==> src/rtl/reconfig_adder_sched_pkg.sv <==
// reconfig_adder_sched_pkg
// Shared types and constants for the adder scheduler slice.
// Contents:
//   W          operand width (result is W+1 bits)
//   NREQ       number of requesters sharing the adder
//   SchedState scheduler FSM states (IDLE, EXEC, RESP)
//   CfgSel     operand-select encodings driven on cfg_sel
//   grantToIdx one-hot grant to requester index helper
package reconfig_adder_sched_pkg;

    localparam int W    = 8;
    localparam int NREQ = 3;

    typedef enum logic [1:0] {
        IDLE = 2'd0,
        EXEC = 2'd1,
        RESP = 2'd2
    } SchedState;

    typedef enum logic [1:0] {
        SEL_A0   = 2'd0,
        SEL_A1   = 2'd1,
        SEL_A2   = 2'd2,
        SEL_ZERO = 2'd3
    } CfgSel;

    // Converts a one-hot (or zero) grant vector into the requester index.
    // A zero vector maps to index 0; callers only use the result when a
    // grant is actually present.
    function automatic logic [1:0] grantToIdx(input logic [NREQ-1:0] grant);
        logic [1:0] idx;
        idx = 2'd0;
        for (int i = 0; i < NREQ; i++) begin
            if (grant[i]) begin
                idx = 2'(i);
            end
        end
        return idx;
    endfunction

endpackage

==> src/rtl/reconfig_adder_sched_if.sv <==
// reconfig_adder_sched_if
// Bundles the requester and response ports of the adder scheduler.
// Signals:
//   req_valid  [NREQ]      per-requester request valid
//   req_ready  [NREQ]      per-requester accept (one-hot or zero)
//   req_a      [NREQ*W]    operand A, requester i at [i*W +: W]
//   req_b      [NREQ*W]    operand B, same packing
//   rsp_valid              result valid
//   rsp_ready              downstream accepts result
//   rsp_sum    [W+1]       registered b + a
//   rsp_id     [2]         owner of rsp_sum
//   cfg_sel    [2]         datapath operand select (3 = zero operand)
//   busy                   scheduler in EXEC or RESP
// Modports: master = requesters/consumer side, slave = scheduler side.
interface reconfig_adder_sched_if;
    import reconfig_adder_sched_pkg::*;

    logic [NREQ-1:0]   req_valid;
    logic [NREQ-1:0]   req_ready;
    logic [NREQ*W-1:0] req_a;
    logic [NREQ*W-1:0] req_b;
    logic              rsp_valid;
    logic              rsp_ready;
    logic [W:0]        rsp_sum;
    logic [1:0]        rsp_id;
    logic [1:0]        cfg_sel;
    logic              busy;

    modport master (
        output req_valid, req_a, req_b, rsp_ready,
        input  req_ready, rsp_valid, rsp_sum, rsp_id, cfg_sel, busy
    );

    modport slave (
        input  req_valid, req_a, req_b, rsp_ready,
        output req_ready, rsp_valid, rsp_sum, rsp_id, cfg_sel, busy
    );

endinterface

==> src/rtl/reconfig_adder_sched_rr_arbiter3.sv <==
// rr_arbiter3
// Three-input arbiter for the adder scheduler.
// Default build: round-robin, the search starts one past the last accepted
// requester; the pointer moves only when the grant is actually accepted.
// With RECONFIG_SCHED_FIXED_PRIO_EN defined: fixed priority 0 > 1 > 2 and
// no pointer state.
// Ports:
//   clk       rising-edge clock
//   rst       asynchronous active-high reset
//   i_req     [NREQ] request vector
//   i_accept  grant was taken this cycle (advance pointer)
//   o_grant   [NREQ] one-hot grant, zero when no request
module rr_arbiter3
    import reconfig_adder_sched_pkg::*;
(
    input  logic            clk,
    input  logic            rst,
    input  logic [NREQ-1:0] i_req,
    input  logic            i_accept,
    output logic [NREQ-1:0] o_grant
);

`ifdef RECONFIG_SCHED_FIXED_PRIO_EN

    // Clock, reset and accept have no role without a pointer.
    logic w_unused;
    assign w_unused = clk ^ rst ^ i_accept;

    // Lowest index always wins.
    always_comb begin
        o_grant = '0;
        if (i_req[0]) begin
            o_grant = 3'b001;
        end else if (i_req[1]) begin
            o_grant = 3'b010;
        end else if (i_req[2]) begin
            o_grant = 3'b100;
        end
    end

`else

    logic [1:0] r_lastGrant;

    // Priority order rotates so that the requester after the last winner
    // is searched first; the reset value 2 makes requester 0 win first.
    always_comb begin
        o_grant = '0;
        case (r_lastGrant)
            2'd0: begin
                if      (i_req[1]) o_grant = 3'b010;
                else if (i_req[2]) o_grant = 3'b100;
                else if (i_req[0]) o_grant = 3'b001;
            end
            2'd1: begin
                if      (i_req[2]) o_grant = 3'b100;
                else if (i_req[0]) o_grant = 3'b001;
                else if (i_req[1]) o_grant = 3'b010;
            end
            default: begin
                if      (i_req[0]) o_grant = 3'b001;
                else if (i_req[1]) o_grant = 3'b010;
                else if (i_req[2]) o_grant = 3'b100;
            end
        endcase
    end

    // The pointer only remembers grants that turned into a handshake, so a
    // grant offered while nothing is taken does not skew fairness.
    always_ff @(posedge clk or posedge rst) begin
        if (rst) begin
            r_lastGrant <= 2'd2;
        end else if (i_accept) begin
            r_lastGrant <= grantToIdx(o_grant);
        end
    end

`endif

endmodule

==> src/rtl/reconfig_adder_sched.sv <==
// reconfig_adder_sched
// Shares one W-bit adder (sum = b + selected operand, W+1-bit result)
// among NREQ requesters. IDLE arbitrates and latches the winner's operands,
// EXEC registers the sum, RESP presents it on a valid/ready port.
// Configuration macro: RECONFIG_SCHED_FIXED_PRIO_EN selects fixed priority
// arbitration (see rr_arbiter3); undefined gives round-robin.
// Ports:
//   clk   rising-edge clock
//   rst   asynchronous active-high reset
//   bus   reconfig_adder_sched_if.slave (requests, response, cfg_sel, busy)
module reconfig_adder_sched
    import reconfig_adder_sched_pkg::*;
(
    input  logic                   clk,
    input  logic                   rst,
    reconfig_adder_sched_if.slave  bus
);

    SchedState       r_state;
    SchedState       w_nextState;
    logic [NREQ-1:0] w_grant;
    logic            w_accept;
    logic [1:0]      w_winIdx;
    logic [NREQ-1:0] w_reqReady;
    logic            w_busy;

    logic [W-1:0]    r_opA;
    logic [W-1:0]    r_opB;
    logic [W-1:0]    w_selOperand;
    logic [1:0]      r_winId;
    CfgSel           r_cfgSel;
    logic [W:0]      r_sum;
    logic [1:0]      r_rspId;
    logic            r_rspValid;

    rr_arbiter3 u_arb (
        .clk      (clk),
        .rst      (rst),
        .i_req    (bus.req_valid),
        .i_accept (w_accept),
        .o_grant  (w_grant)
    );

    // The grant is a subset of req_valid, so any grant offered in IDLE is a
    // completed handshake.
    assign w_accept = (r_state == IDLE) && (|w_grant);
    assign w_winIdx = grantToIdx(w_grant);

    // State register.
    always_ff @(posedge clk or posedge rst) begin
        if (rst) begin
            r_state <= IDLE;
        end else begin
            r_state <= w_nextState;
        end
    end

    // Next-state logic: EXEC always lasts one cycle, RESP waits for the
    // consumer.
    always_comb begin
        w_nextState = r_state;
        case (r_state)
            IDLE:    if (w_accept) w_nextState = EXEC;
            EXEC:    w_nextState = RESP;
            RESP:    if (bus.rsp_ready) w_nextState = IDLE;
            default: w_nextState = IDLE;
        endcase
    end

    // Output logic: requests are only offered a grant while idle, which is
    // what keeps a pending result from being overtaken.
    always_comb begin
        w_reqReady = '0;
        w_busy     = 1'b0;
        case (r_state)
            IDLE:    w_reqReady = w_grant;
            EXEC:    w_busy     = 1'b1;
            RESP:    w_busy     = 1'b1;
            default: w_busy     = 1'b0;
        endcase
    end

    // Operand select of the shared adder: the zero operand is used whenever
    // no requester owns the datapath.
    always_comb begin
        w_selOperand = r_opA;
        if (r_cfgSel == SEL_ZERO) begin
            w_selOperand = '0;
        end
    end

    // Datapath and response registers. The operands are captured at the
    // handshake so requesters may change them right after being accepted;
    // the result stays frozen in RESP until the consumer takes it.
    always_ff @(posedge clk or posedge rst) begin
        if (rst) begin
            r_opA      <= '0;
            r_opB      <= '0;
            r_winId    <= 2'd0;
            r_cfgSel   <= SEL_ZERO;
            r_sum      <= '0;
            r_rspId    <= 2'd0;
            r_rspValid <= 1'b0;
        end else begin
            case (r_state)
                IDLE: begin
                    if (w_accept) begin
                        r_opA    <= bus.req_a[w_winIdx*W +: W];
                        r_opB    <= bus.req_b[w_winIdx*W +: W];
                        r_winId  <= w_winIdx;
                        r_cfgSel <= CfgSel'(w_winIdx);
                    end
                end
                EXEC: begin
                    r_sum      <= {1'b0, w_selOperand} + {1'b0, r_opB};
                    r_rspId    <= r_winId;
                    r_rspValid <= 1'b1;
                end
                RESP: begin
                    if (bus.rsp_ready) begin
                        r_rspValid <= 1'b0;
                        r_cfgSel   <= SEL_ZERO;
                    end
                end
                default: begin
                    r_rspValid <= 1'b0;
                    r_cfgSel   <= SEL_ZERO;
                end
            endcase
        end
    end

    assign bus.req_ready = w_reqReady;
    assign bus.busy      = w_busy;
    assign bus.rsp_valid = r_rspValid;
    assign bus.rsp_sum   = r_sum;
    assign bus.rsp_id    = r_rspId;
    assign bus.cfg_sel   = r_cfgSel;

endmodule

==> src/flat_wrapper.sv <==
// flat-port wrapper written by rule: the top's interface ports become plain ports
module reconfig_adder_sched_flat import reconfig_adder_sched_pkg::*;
  (clk, rst, bus_req_valid, bus_req_a, bus_req_b, bus_rsp_ready, bus_req_ready, bus_rsp_valid, bus_rsp_sum, bus_rsp_id, bus_cfg_sel, bus_busy);
  reconfig_adder_sched_if bus_i ();
  input  logic clk;
  input  logic rst;
  input wire logic [$bits(bus_i.req_valid)-1:0] bus_req_valid;
  input wire logic [$bits(bus_i.req_a)-1:0] bus_req_a;
  input wire logic [$bits(bus_i.req_b)-1:0] bus_req_b;
  input wire logic [$bits(bus_i.rsp_ready)-1:0] bus_rsp_ready;
  output wire logic [$bits(bus_i.req_ready)-1:0] bus_req_ready;
  output wire logic [$bits(bus_i.rsp_valid)-1:0] bus_rsp_valid;
  output wire logic [$bits(bus_i.rsp_sum)-1:0] bus_rsp_sum;
  output wire logic [$bits(bus_i.rsp_id)-1:0] bus_rsp_id;
  output wire logic [$bits(bus_i.cfg_sel)-1:0] bus_cfg_sel;
  output wire logic [$bits(bus_i.busy)-1:0] bus_busy;
  assign bus_i.req_valid = bus_req_valid;
  assign bus_i.req_a = bus_req_a;
  assign bus_i.req_b = bus_req_b;
  assign bus_i.rsp_ready = bus_rsp_ready;
  assign bus_req_ready = bus_i.req_ready;
  assign bus_rsp_valid = bus_i.rsp_valid;
  assign bus_rsp_sum = bus_i.rsp_sum;
  assign bus_rsp_id = bus_i.rsp_id;
  assign bus_cfg_sel = bus_i.cfg_sel;
  assign bus_busy = bus_i.busy;
  reconfig_adder_sched u_core (.clk(clk), .rst(rst), .bus(bus_i));
endmodule
==> config.mk <==
export PLATFORM = ihp-sg13g2
export DESIGN_NAME = reconfig_adder_sched_flat
export DESIGN_NICKNAME = d
export VERILOG_FILES = /design/src/rtl/reconfig_adder_sched_pkg.sv /design/src/rtl/reconfig_adder_sched_if.sv /design/src/rtl/reconfig_adder_sched_rr_arbiter3.sv /design/src/rtl/reconfig_adder_sched.sv /design/src/flat_wrapper.sv
export SDC_FILE = /design/constraint.sdc
export NUM_CORES = 1
export LEC_CHECK = 0
export BUFFER_PORTS_ARGS = -buffer_cell sg13g2_buf_2
export CORE_ASPECT_RATIO = 1.4
export CORE_MARGIN = 22
export CORE_UTILIZATION = 53
export DETAILED_ROUTE_END_ITERATION = 8
export HOLD_SLACK_MARGIN = 0.12
export PLACE_DENSITY = 0.82
export SLEW_MARGIN = 20
export SYNTH_ARGS = -nofsm -noshare
export SYNTH_HDL_FRONTEND = slang
export SYNTH_SLANG_ARGS = --single-unit
==> constraint.sdc <==
create_clock -name clk -period 1.2 [get_ports clk]
set_input_delay 0.3 -clock clk [delete_from_list [all_inputs] [get_ports clk]]
set_output_delay 0.3 -clock clk [all_outputs]
set_load 0.03 [all_outputs]
==> results.toml, run 1 <==
[status]
result_of_the_run = "finished clean"

[route]
drcViolationCount = 0
routed-via-count = 2342
routed_wl_um = 8880
drtIter0Drc = 136
detail_route.vias_per_cell = 5.67
final_antenna_net_count = 0
dr.pass1.iters = 4
drt-wirelength-per-cell_um = 21.5

[timing]
report.final.hold_viol_count = 0
worstMarginPinSlew_ns = 0.314
setup-violations-final = 0
finalWorstSetupSlack_ns = 0.00525
fanout_violations = 0
rsz0062_at_grt = "yes"
hold_ws_ns = 0.282
max_freq_ghz = 0.837
relSlewSlack_pct = 87.5
fin_crit_sh_pct = 99.6
final-max-slew-violation-count = 0
period_needed_ns = 1.19
fin_skew_ns = 0.00723

[power_and_ir_drop]
power.share.combinational_pct = 45.1
total_switching_power_uw = 2100
power_frac_seq_pct = 45.4
power.share.clock_pct = 9.5
p_leak_uw = 0.149
swShare_pct = 35.3
power_density_mw_per_mm2 = 1150
peakVddDrop_v = 0.0293
fin_total_pwr_uw = 5950
internal_power_of_the_cells_uw = 3850

[floorplanning]
tapCellCount = 0
design.die.area_sq_mm = 0.0168
fp-row-count = 26
core_area_sq_mm = 0.00703
die_x_um = 116
vertical_die_dimension_um = 145
initial_utilization_pct = 54.8
io_pins = 72

[synth]
synth_simple_gate_area_share_pct = 21.7
synth_sequential_area_ratio_pct = 44.5
xor_and_xnor_area_share_after_synthesis_pct = 3.77
postSynthCellCount = 280
synth.lib_cells_used.distinct = 23
synth_compound_area_share_pct = 21.7
postSynthNetCount = 334
post_synth_mux_area_share_pct = 1.41
synthDominantCellAreaShare_pct = 44.5
dominant_combinational_cell_family_by_area_after_synthesis = "simple AND/OR/NAND/NOR gates"
yosys_warnings = 1
ys_seq_elements = 35
synth_top_cells_by_area = "sg13g2_dfrbpq_1 (45%), sg13g2_o21ai_1 (11%), sg13g2_nand2_1 (9.4%)"
synthDominantAreaCellType = "sg13g2_dfrbpq_1"
synthesis.area_sq_mm = 0.00385
synth_area_per_cell_sq_um = 13.8

[clocking]
clk_latency_ns = 0.22
numCtsBuffers = 9
tritoncts = "done"
cts.htree.levels = 3
post_cts_hold_buffer_count = 0
clk_pin_slew_worst_paths_ns = 0.04
cts.path.max_buffers = 2
clock_sink_count = 35
cts-root-buf = "sg13g2_buf_4"

[critical_path]
timing.critical_path.fanout_max = 4
critical-path-max-stage-delay_ns = 0.21
worst-setup-path-type = "reg2out"
endpoint = "bus_req_ready[1]"
critPathTopFamily = "flip-flops"
reg2reg_setup_slack_ns = 0.04
worst_setup_path_startpoint = "u_core.u_arb.r_lastGrant[1]"
cp_slowest_cell = "sg13g2_dfrbpq_2"
critPathLaunchType = "flip-flop"
launching_point_of_the_worst_reg2reg_path = "u_core.r_winId[0]"
critical_path.endpoint_type = "output port"
worst-path-stages = 5
crit_required_ns = 0.90
worst_r2r_path_depth = 11
path_cells = "nor2b_2 -> o21ai_1 -> buf_1 -> nor2_2 -> buf_8"
r2r-end = "u_core.r_winId[1]"
path_buf_inv = 2
cp_data_arrival_time_ns = 0.89

[global_routing]
wire_length_of_the_first_global_routing_pass_um = 13100
grt_max_degree = 9
grt_pass1_vias = 2142
grt.overflow.total = 0
grt_antenna_before_repair = 0
grtUsageTotal_pct = 6.97

[placement]
numPortBuffers = 71
finalWeightedCongestion = 0.584
pre_cts_setup_slack_ns = -0.0340
detailedPlacementHpwl_um = 6890

[cells_and_area]
antenna_cells_inserted = 0
finalNetCount = 464
proportion_of_layout_cells_with_a_drive_suffix_above_1_pct = 25.9
area_growth_syn_to_layout_pct = 34.8
post-route-util_pct = 73.8

[run]
maxCapViolations = 0

[worst_hold_path]
worst_min_path_class = "reg2reg"
==> registers in the layout, summed over array words and instances, names as in the netlist <==
name,count
u_core.r_opB,8
u_core.u_arb.r_lastGrant,1
u_core.r_state,2
u_core.r_winId,2
u_core.r_opA,8
u_core.bus.rsp_sum,9
u_core.bus.rsp_id,2
u_core.bus.cfg_sel,2
u_core.bus.rsp_valid,1
==> synthesized netlist by cell type <==
library cell / instances
sg13g2_a21oi_1: 9
sg13g2_buf_1: 14
sg13g2_o21ai_1: 48
sg13g2_xor2_1: 3
sg13g2_xnor2_1: 7
sg13g2_nand3b_1: 4
sg13g2_nand4_1: 5
sg13g2_nor3_1: 6
sg13g2_or2_1: 1
sg13g2_a221oi_1: 1
sg13g2_nand2_1: 50
sg13g2_dfrbpq_1: 35
sg13g2_nand2b_1: 3
sg13g2_or3_1: 1
sg13g2_inv_1: 30
sg13g2_nor2b_1: 2
sg13g2_a22oi_1: 22
sg13g2_mux2_1: 3
sg13g2_a21o_1: 5
sg13g2_nor2_2: 1
sg13g2_nor2_1: 20
sg13g2_nand3_1: 8
sg13g2_and2_1: 2
==> layer usage <==
| metal | part of all wire, % | track usage [%] | vias to the layer above | wire length (um) |
|---|---|---|---|---|
| Metal5 | 0 | 0 | - | 0 |
| Metal4 | 4.7 | 0 | 0 | 420 |
| Metal3 | 40 | 9.77 | 87 | 3530 |
| Metal2 | 56 | 19.4 | 1015 | 4930 |
| Metal1 | - | - | 1240 | - |
==> cell families after synthesis <==
| logic type | Yosys count |
|---|---|
| XOR/XNOR | 10 |
| multiplexers | 3 |
| AO/OA/AOI/OAI | 85 |
| flip-flops | 35 |
| buffers and inverters | 44 |
| AND/OR/NAND/NOR | 103 |
==> metrics by stage <==
step	setup TNS (ns)	cells	cell area, sq um
floorplan	0	280	3850
global placement	0	379	4810
detailed placement	-0.254	379	4810
CTS	0	399	5050
global route	-0.142	413	5190
finish	0	413	5190
==> tightest hold or removal path, stage by stage, from the launching register on <==
cell and delay, ns:
sg13g2_dfrbpq_1 0.18, sg13g2_nand2_1 0.04, sg13g2_o21ai_1 0.04
==> timing repair <==
item                                    4_1_cts  5_1_grt
endpoints found under the setup margin        2       12
pin swaps                                     2       10
setup buffers                                 6       14
endpoints found under the hold margin         0        0
resized for setup                             9        8
gates cloned                                  0        0
==> layout make-up <==
class	count	area, sq um
multi-input combinational	201	1910
fill	339	1840
sequential	35	1720
timing repair buffer	133	1240
inverter	30	163
clock buffer	9	131
clock inverter	5	27.2
==> worst min path at each step <==
stage	from	to	slack, ns	cells past startpoint
2_1_floorplan	u_core.r_opB[3]	u_core.r_opB[3]	0.26	2
3_3_place_gp	u_core.bus.rsp_sum[2]	u_core.bus.rsp_sum[2]	0.27	2
3_5_place_dp	u_core.bus.rsp_sum[7]	u_core.bus.rsp_sum[7]	0.28	2
4_1_cts	u_core.bus.rsp_sum[7]	u_core.bus.rsp_sum[7]	0.28	2
5_1_grt	bus_req_a[0]	u_core.r_opA[0]	0.28	3
6_report	u_core.bus.rsp_sum[7]	u_core.bus.rsp_sum[7]	0.28	2
==> power by group through the flow <==
| stage | clock network, uW | logic (uW) | registers [uW] |
|---|---|---|---|
| after global routing | 617 | 2970 | 2760 |
| after CTS | 562 | 2550 | 2690 |
| after detailed placement | 0 | 2480 | 2700 |
| after floorplan | 0 | 1530 | 2800 |
| after global placement | 0 | 2410 | 2680 |
| final | 564 | 2680 | 2700 |
==> cells in the final DEF (no fill, tap or decap), types with 8 or more instances in the layout <==
cell	Yosys	layout
sg13g2_nand3_1	8	8
sg13g2_nor2_1	20	18
sg13g2_inv_1	30	35
sg13g2_o21ai_1	48	48
sg13g2_nand2_1	50	50
sg13g2_dfrbpq_1	35	30
sg13g2_buf_4	0	10
sg13g2_buf_2	0	75
sg13g2_buf_8	0	8
sg13g2_a22oi_1	22	22
sg13g2_buf_1	14	49
No activity file was read; power rests on OpenSTA's default activity.
==> run 2, diff against run 1 <==
--- a/config.mk
+++ b/config.mk
@@ -7,11 +7,11 @@
 export LEC_CHECK = 0
 export BUFFER_PORTS_ARGS = -buffer_cell sg13g2_buf_2
 export CORE_ASPECT_RATIO = 1.4
-export CORE_MARGIN = 22
 export CORE_UTILIZATION = 53
 export DETAILED_ROUTE_END_ITERATION = 8
 export HOLD_SLACK_MARGIN = 0.12
 export PLACE_DENSITY = 0.82
+export SETUP_SLACK_MARGIN = 0.15
 export SLEW_MARGIN = 20
 export SYNTH_ARGS = -nofsm -noshare
 export SYNTH_HDL_FRONTEND = slang
==> run 2 against run 1 <==
Final cell count shrank 2.2%. Register-to-register slack about the same. Routed wire length decreased by 5.2%. First-iteration DRC count decreased by 37%. Worst setup slack better by 0.037 ns. Core utilization fell by 0.93 points.
==> results.toml, run 2 (synthesized netlist as in run 1, its figures left out) <==
[status]
result_of_the_run = "finished clean"

[route]
detail_route.vias_per_cell = 5.67
drtIter0Drc = 86
drcViolationCount = 0
drt-wirelength-per-cell_um = 20.8
routed-via-count = 2290
final_antenna_net_count = 0
routed_wl_um = 8410
dr.pass1.iters = 4

[placement]
detailedPlacementHpwl_um = 6480
finalWeightedCongestion = 0.553
numPortBuffers = 71

[global_routing]
grt_antenna_before_repair = 0
grt.overflow.total = 0
grt_util_metal3_pct = 11.9
grtUsageTotal_pct = 8.36
grt_use_metal2_pct = 22.7
wire_length_of_the_first_global_routing_pass_um = 13400
global_route.peak_usage_layer = "Metal2"
gr-usage-metal4_pct = 0.133
grt_pass1_vias = 2246
grt_max_degree = 9

[power_and_ir_drop]
peakVddDrop_v = 0.0191
power_density_mw_per_mm2 = 1170
p_leak_uw = 0.154

[timing]
fin_skew_ns = 0.00527
report.final.hold_viol_count = 0
max_freq_ghz = 0.864
totalNegativeSetupSlack_ns = 0
final-max-slew-violation-count = 0
period_needed_ns = 1.16
relSlewSlack_pct = 90.2
setup-violations-final = 0
rsz0062_at_grt = "yes"
hold_ws_ns = 0.285
fin_crit_sh_pct = 96.5
fanout_violations = 0
worstMarginPinSlew_ns = 0.246

[critical_path]
reg2reg_setup_slack_ns = 0.05
critical_path.endpoint_type = "output port"
cp_slowest_cell = "sg13g2_dfrbpq_2"
worst-setup-path-type = "reg2out"
path_buf_inv = 1
critical-path-max-stage-delay_ns = 0.19
critPathLaunchType = "flip-flop"
path_cells = "nand2b_2 -> a21oi_2 -> nor2_2 -> and2_2 -> buf_8"
crit_required_ns = 0.90
cp_data_arrival_time_ns = 0.86
timing.critical_path.fanout_max = 3
critPathTopFamily = "simple AND/OR/NAND/NOR gates"

[floorplanning]
die_x_um = 107
fp-row-count = 26
tapCellCount = 0
design.die.area_sq_mm = 0.0145
initial_utilization_pct = 54.8
core_area_sq_mm = 0.00703
vertical_die_dimension_um = 136
io_pins = 72

[clocking]
cts.htree.levels = 3
clk_latency_ns = 0.22
post_cts_hold_buffer_count = 0
clock_sink_count = 35
numCtsBuffers = 9
cts.path.max_buffers = 2
clk_pin_slew_worst_paths_ns = 0.04
tritoncts = "done"
cts-root-buf = "sg13g2_buf_4"

[cells_and_area]
layout_commonest_cell = "sg13g2_buf_2"
finalNetCount = 454
area_growth_syn_to_layout_pct = 33.1
proportion_of_layout_cells_with_a_drive_suffix_above_1_pct = 31.2
largest_register_ffs = 9
antenna_cells_inserted = 0
most-common-layout-cells = "sg13g2_buf_2 (82), sg13g2_nand2_1 (50), sg13g2_o21ai_1 (48)"

[run]
maxCapViolations = 0

[worst_hold_path]
worst_min_path_class = "reg2reg"
-- run 2: cell count changes in the layout (fill, tap and decap cells not counted), sizes merged --
cell  before  now
buf      142  133
-- run 2: worst paths after layout --
| path | startpoint | end | depth (start not counted) |
|---|---|---|---|
| worst min-delay path | u_core.bus.rsp_sum[7] | u_core.bus.rsp_sum[7] | 2 |
| worst max register to register | u_core.r_opA[1] | u_core.bus.rsp_sum[4] | 7 |
| min in group asynchronous | rst | u_core.bus.rsp_sum[6] | 2 |
| max in group asynchronous | rst | u_core.bus.rsp_sum[2] | 3 |
| worst min register to register | u_core.bus.rsp_sum[7] | u_core.bus.rsp_sum[7] | 2 |
| worst max-delay path | u_core.r_winId[0] | bus_req_ready[2] | 5 |
-- run 2: cell type report --
cell class              count  area, sq um
fillers                   336         1910
flip-flops and latches     35         1730
repair buffers            123         1120
multi-input cells         201         1950
clock inverters             5         27.2
inverters                  30          167
clock buffers              10          138
-- run 2: power breakdown --
part / internal, uW / total (uW) / switching [uW]
Combinational: 1180 / 2720 / 1540
Sequential: 2400 / 2700 / 298
Clock: 296 / 560 / 264
-- run 2: repair_timing --
item                       4_1_cts  5_1_grt
gates resized for setup         17       10
setup endpoints to repair       18       29
pin swaps                       12        3
setup buffers                   17        0
-- run 2: worst register-to-register path: stages (launching register included) --
cell	delay [ns]
sg13g2_dfrbpq_2	0.20
sg13g2_a22oi_1	0.14
sg13g2_o21ai_1	0.11
sg13g2_a221oi_1	0.16
sg13g2_buf_2	0.13
sg13g2_xnor2_1	0.12
sg13g2_nand4_1	0.12
sg13g2_nand3b_1	0.06
-- run 2: routing by layer --
metal   vias up  wire length (um)
Metal1     1231                 -
Metal2      988              4650
Metal3       71              3370
Metal4        0               394
Metal5        -                 0
-- run 2: through the flow --
stage / std cells / worst slack (ns) / power, uW / util (%) / area [sq um]
finish: 404 / 0.0421 / 5980 / 72.9 / 5120
global route: 404 / -0.0237 / 6400 / 72.9 / 5120
CTS: 404 / 0.0645 / 5910 / 72.3 / 5080
detailed placement: 372 / 0.0130 / 5160 / 67.3 / 4730
global placement: 372 / 0.0322 / 5060 / 67.3 / 4730
floorplan: 280 / 0.0657 / 4380 / - / 3910
==> run 3, diff against run 2 <==
--- a/config.mk
+++ b/config.mk
@@ -5,12 +5,14 @@
 export SDC_FILE = /design/constraint.sdc
 export NUM_CORES = 1
 export LEC_CHECK = 0
+export ABC_AREA = 1
 export BUFFER_PORTS_ARGS = -buffer_cell sg13g2_buf_2
 export CORE_ASPECT_RATIO = 1.4
-export CORE_UTILIZATION = 53
+export CORE_UTILIZATION = 52
+export CTS_CLUSTER_SIZE = 5
 export DETAILED_ROUTE_END_ITERATION = 8
 export HOLD_SLACK_MARGIN = 0.12
-export PLACE_DENSITY = 0.82
+export PLACE_DENSITY = 0.81
 export SETUP_SLACK_MARGIN = 0.15
 export SLEW_MARGIN = 20
 export SYNTH_ARGS = -nofsm -noshare
==> run 3 against run 2 <==
The flow now finishes with violations (negative setup slack). Synthesized cell count shrank 1.8%. Sequential share of layout area is 4.6 points lower. Sequential power decreased by 4%. Hold slack improved by 0.015 ns.
==> results.toml, run 3 <==
[global_routing]
wire_length_of_the_first_global_routing_pass_um = 15700
grt_antenna_before_repair = 0
grtUsageTotal_pct = 9.86
grt_max_degree = 9
grt_pass1_vias = 2420
grt.overflow.total = 0

[timing]
final-max-slew-violation-count = 0
fin_skew_ns = 0.00943
relSlewSlack_pct = 90.8
finalWorstSetupSlack_ns = -0.238
totalNegativeSetupSlack_ns = -3.86
report.final.hold_viol_count = 0
max_freq_ghz = 0.695
hold_ws_ns = 0.299
setup-violations-final = 31
rsz0062_at_grt = "yes"
period_needed_ns = 1.44
worstMarginPinSlew_ns = 0.232
fin_crit_sh_pct = 120
fanout_violations = 0

[clocking]
clk_latency_ns = 0.22
post_cts_hold_buffer_count = 0
cts.path.max_buffers = 2
tritoncts = "done"
cts-root-buf = "sg13g2_buf_4"
numCtsBuffers = 9
clock_sink_count = 35
clk_pin_slew_worst_paths_ns = 0.05
cts.htree.levels = 3

[route]
final_antenna_net_count = 0
routed_wl_um = 11800
detail_route.vias_per_cell = 5.97
drtIter0Drc = 296
routed-via-count = 2794
drcViolationCount = 0
drt-wirelength-per-cell_um = 25.2
dr.pass1.iters = 5

[power_and_ir_drop]
swShare_pct = 36.1
total_switching_power_uw = 2610
p_leak_uw = 0.135
peakVddDrop_v = 0.0177
power_frac_seq_pct = 35.9
power.share.combinational_pct = 56.2
internal_power_of_the_cells_uw = 4620
power.share.clock_pct = 8.0
power_density_mw_per_mm2 = 1220

[placement]
detailedPlacementHpwl_um = 6630
pre_cts_setup_slack_ns = -0.0924
numPortBuffers = 71
finalWeightedCongestion = 0.541

[cells_and_area]
area_growth_syn_to_layout_pct = 56.1
layout_commonest_cell = "sg13g2_buf_2"
post-route-util_pct = 84.0
finalNetCount = 519
filler_cell_count = 228
most-common-layout-cells = "sg13g2_buf_2 (88), sg13g2_buf_1 (79), sg13g2_o21ai_1 (52)"
proportion_of_layout_cells_with_a_drive_suffix_above_1_pct = 36.8
antenna_cells_inserted = 0
largest_register_ffs = 9

[critical_path]
timing.critical_path.fanout_max = 2
worst-setup-path-type = "reg2reg"
cp_data_arrival_time_ns = 1.50
crit_required_ns = 1.27
critical_path.endpoint_type = "flip-flop"
critPathLaunchType = "flip-flop"

[floorplanning]
die_x_um = 107
design.die.area_sq_mm = 0.0146
vertical_die_dimension_um = 136
fp-row-count = 26
io_pins = 72
initial_utilization_pct = 53.8
core_area_sq_mm = 0.00703
tapCellCount = 0

[synth]
ys_seq_elements = 35
synth_top_cells_by_area = "sg13g2_dfrbpq_1 (45%), sg13g2_o21ai_1 (12%), sg13g2_inv_1 (6.3%)"
synth_top_flop_cell = "sg13g2_dfrbpq_1"
synthesis.area_sq_mm = 0.00378
synthDominantAreaCellType = "sg13g2_dfrbpq_1"
yosys_warnings = 1
synth.lib_cells_used.distinct = 20
synth_area_per_cell_sq_um = 13.8
synthDominantCellAreaShare_pct = 45.3
most_numerous_cell_types_in_the_synthesized_netlist = "sg13g2_o21ai_1 (52), sg13g2_inv_1 (44), sg13g2_dfrbpq_1 (35)"
post-synth-top-count-cell = "sg13g2_o21ai_1"
postSynthCellCount = 275
postSynthNetCount = 329
synth_sequential_area_ratio_pct = 45.3

[status]
violated_checks = "negative setup slack"
result_of_the_run = "finished with violations"

[run]
maxCapViolations = 0

[worst_hold_path]
worst_min_path_class = "reg2reg"
==> run 3: cell count changes in the layout (fill, tap and decap cells not counted), sizes merged, moves of 5 or more <==
cell and delta:
buf +67, a22oi -21, inv +15, nand2 -13, a21o +12, nand3 +11, nor2 +7, nand4 -5
==> run 3: through the flow <==
| step | std cells | instance area (sq um) | power (uW) |
|---|---|---|---|
| 6_report | 468 | 5910 | 7230 |
| 5_1_grt | 468 | 5910 | 7620 |
| 4_1_cts | 453 | 5690 | 6550 |
| 3_5_place_dp | 403 | 5030 | 5310 |
| 3_3_place_gp | 403 | 5030 | 5210 |
| 2_1_floorplan | 275 | 3920 | 4380 |
==> run 3: routing by layer <==
layer   routed length, um  GRT usage [%]  up-vias
Metal1                  -              -     1307
Metal3               4490           12.7      201
Metal2               6120           27.9     1284
Metal5                 13              0        -
Metal4               1190          0.663        2
==> run 3: cells by family (layout without fill, tap and decap cells) <==
| logic type | count (synthesis) | count (layout) | synth area share, % |
|---|---|---|---|
| buffers and inverters | 57 | 250 | 9.01 |
| multiplexers | 1 | 1 | 0.479 |
| AO/OA/AOI/OAI | 82 | 82 | 21.3 |
| AND/OR/NAND/NOR | 89 | 89 | 19.7 |
| flip-flops | 35 | 35 | 45.3 |
| XOR/XNOR | 11 | 11 | 4.22 |
==> run 3: area by class of cell <==
cell class,instances,area (sq um),area share [%]
clock inverter,5,27.2,0.461
multi-input combinational,183,1810,30.6
sequential,35,1720,29.1
timing repair buffer,191,1920,32.5
inverter,45,301,5.10
clock buffer,9,131,2.21
==> run 3: worst max-delay path, stage by stage, from the launching register on <==
cell	delay [ns]
sg13g2_dfrbpq_2	0.21
sg13g2_inv_4	0.04
sg13g2_o21ai_1	0.12
sg13g2_buf_2	0.11
sg13g2_nand2_2	0.06
sg13g2_nor2_2	0.06
sg13g2_nand3_1	0.12
sg13g2_nand2_2	0.08
sg13g2_buf_1	0.07
sg13g2_buf_1	0.06
sg13g2_buf_1	0.07
sg13g2_buf_2	0.08
sg13g2_nor2_2	0.03
sg13g2_o21ai_1	0.16
==> run 3: repair_timing <==
item | CTS | global route
pin swaps | 16 | 14
endpoints found under the setup margin | 30 | 33
gates resized for setup | 40 | 26
setup buffers | 36 | 15
==> run 3: worst paths after layout <==
kind / from / end / slack [ns] / depth (start not counted)
worst min register to register: u_core.bus.rsp_sum[7] / u_core.bus.rsp_sum[7] / 0.30 / 2
worst min-delay path: u_core.bus.rsp_sum[7] / u_core.bus.rsp_sum[7] / 0.30 / 2
min in group asynchronous: rst / u_core.bus.rsp_sum[4] / 0.38 / 2
worst max register to register: u_core.r_winId[0] / u_core.bus.cfg_sel[1] / -0.24 / 13
max in group asynchronous: rst / u_core.r_opB[7] / 0.51 / 3
worst max-delay path: u_core.r_winId[0] / u_core.bus.cfg_sel[1] / -0.24 / 13
==> run 3: power groups by stage <==
stage / registers (uW) / clock network [uW] / logic (uW)
detailed placement: 2550 / 0 / 2760
CTS: 2560 / 561 / 3430
global placement: 2540 / 0 / 2670
floorplan: 2700 / 0 / 1680
finish: 2590 / 577 / 4060
global route: 2630 / 635 / 4360
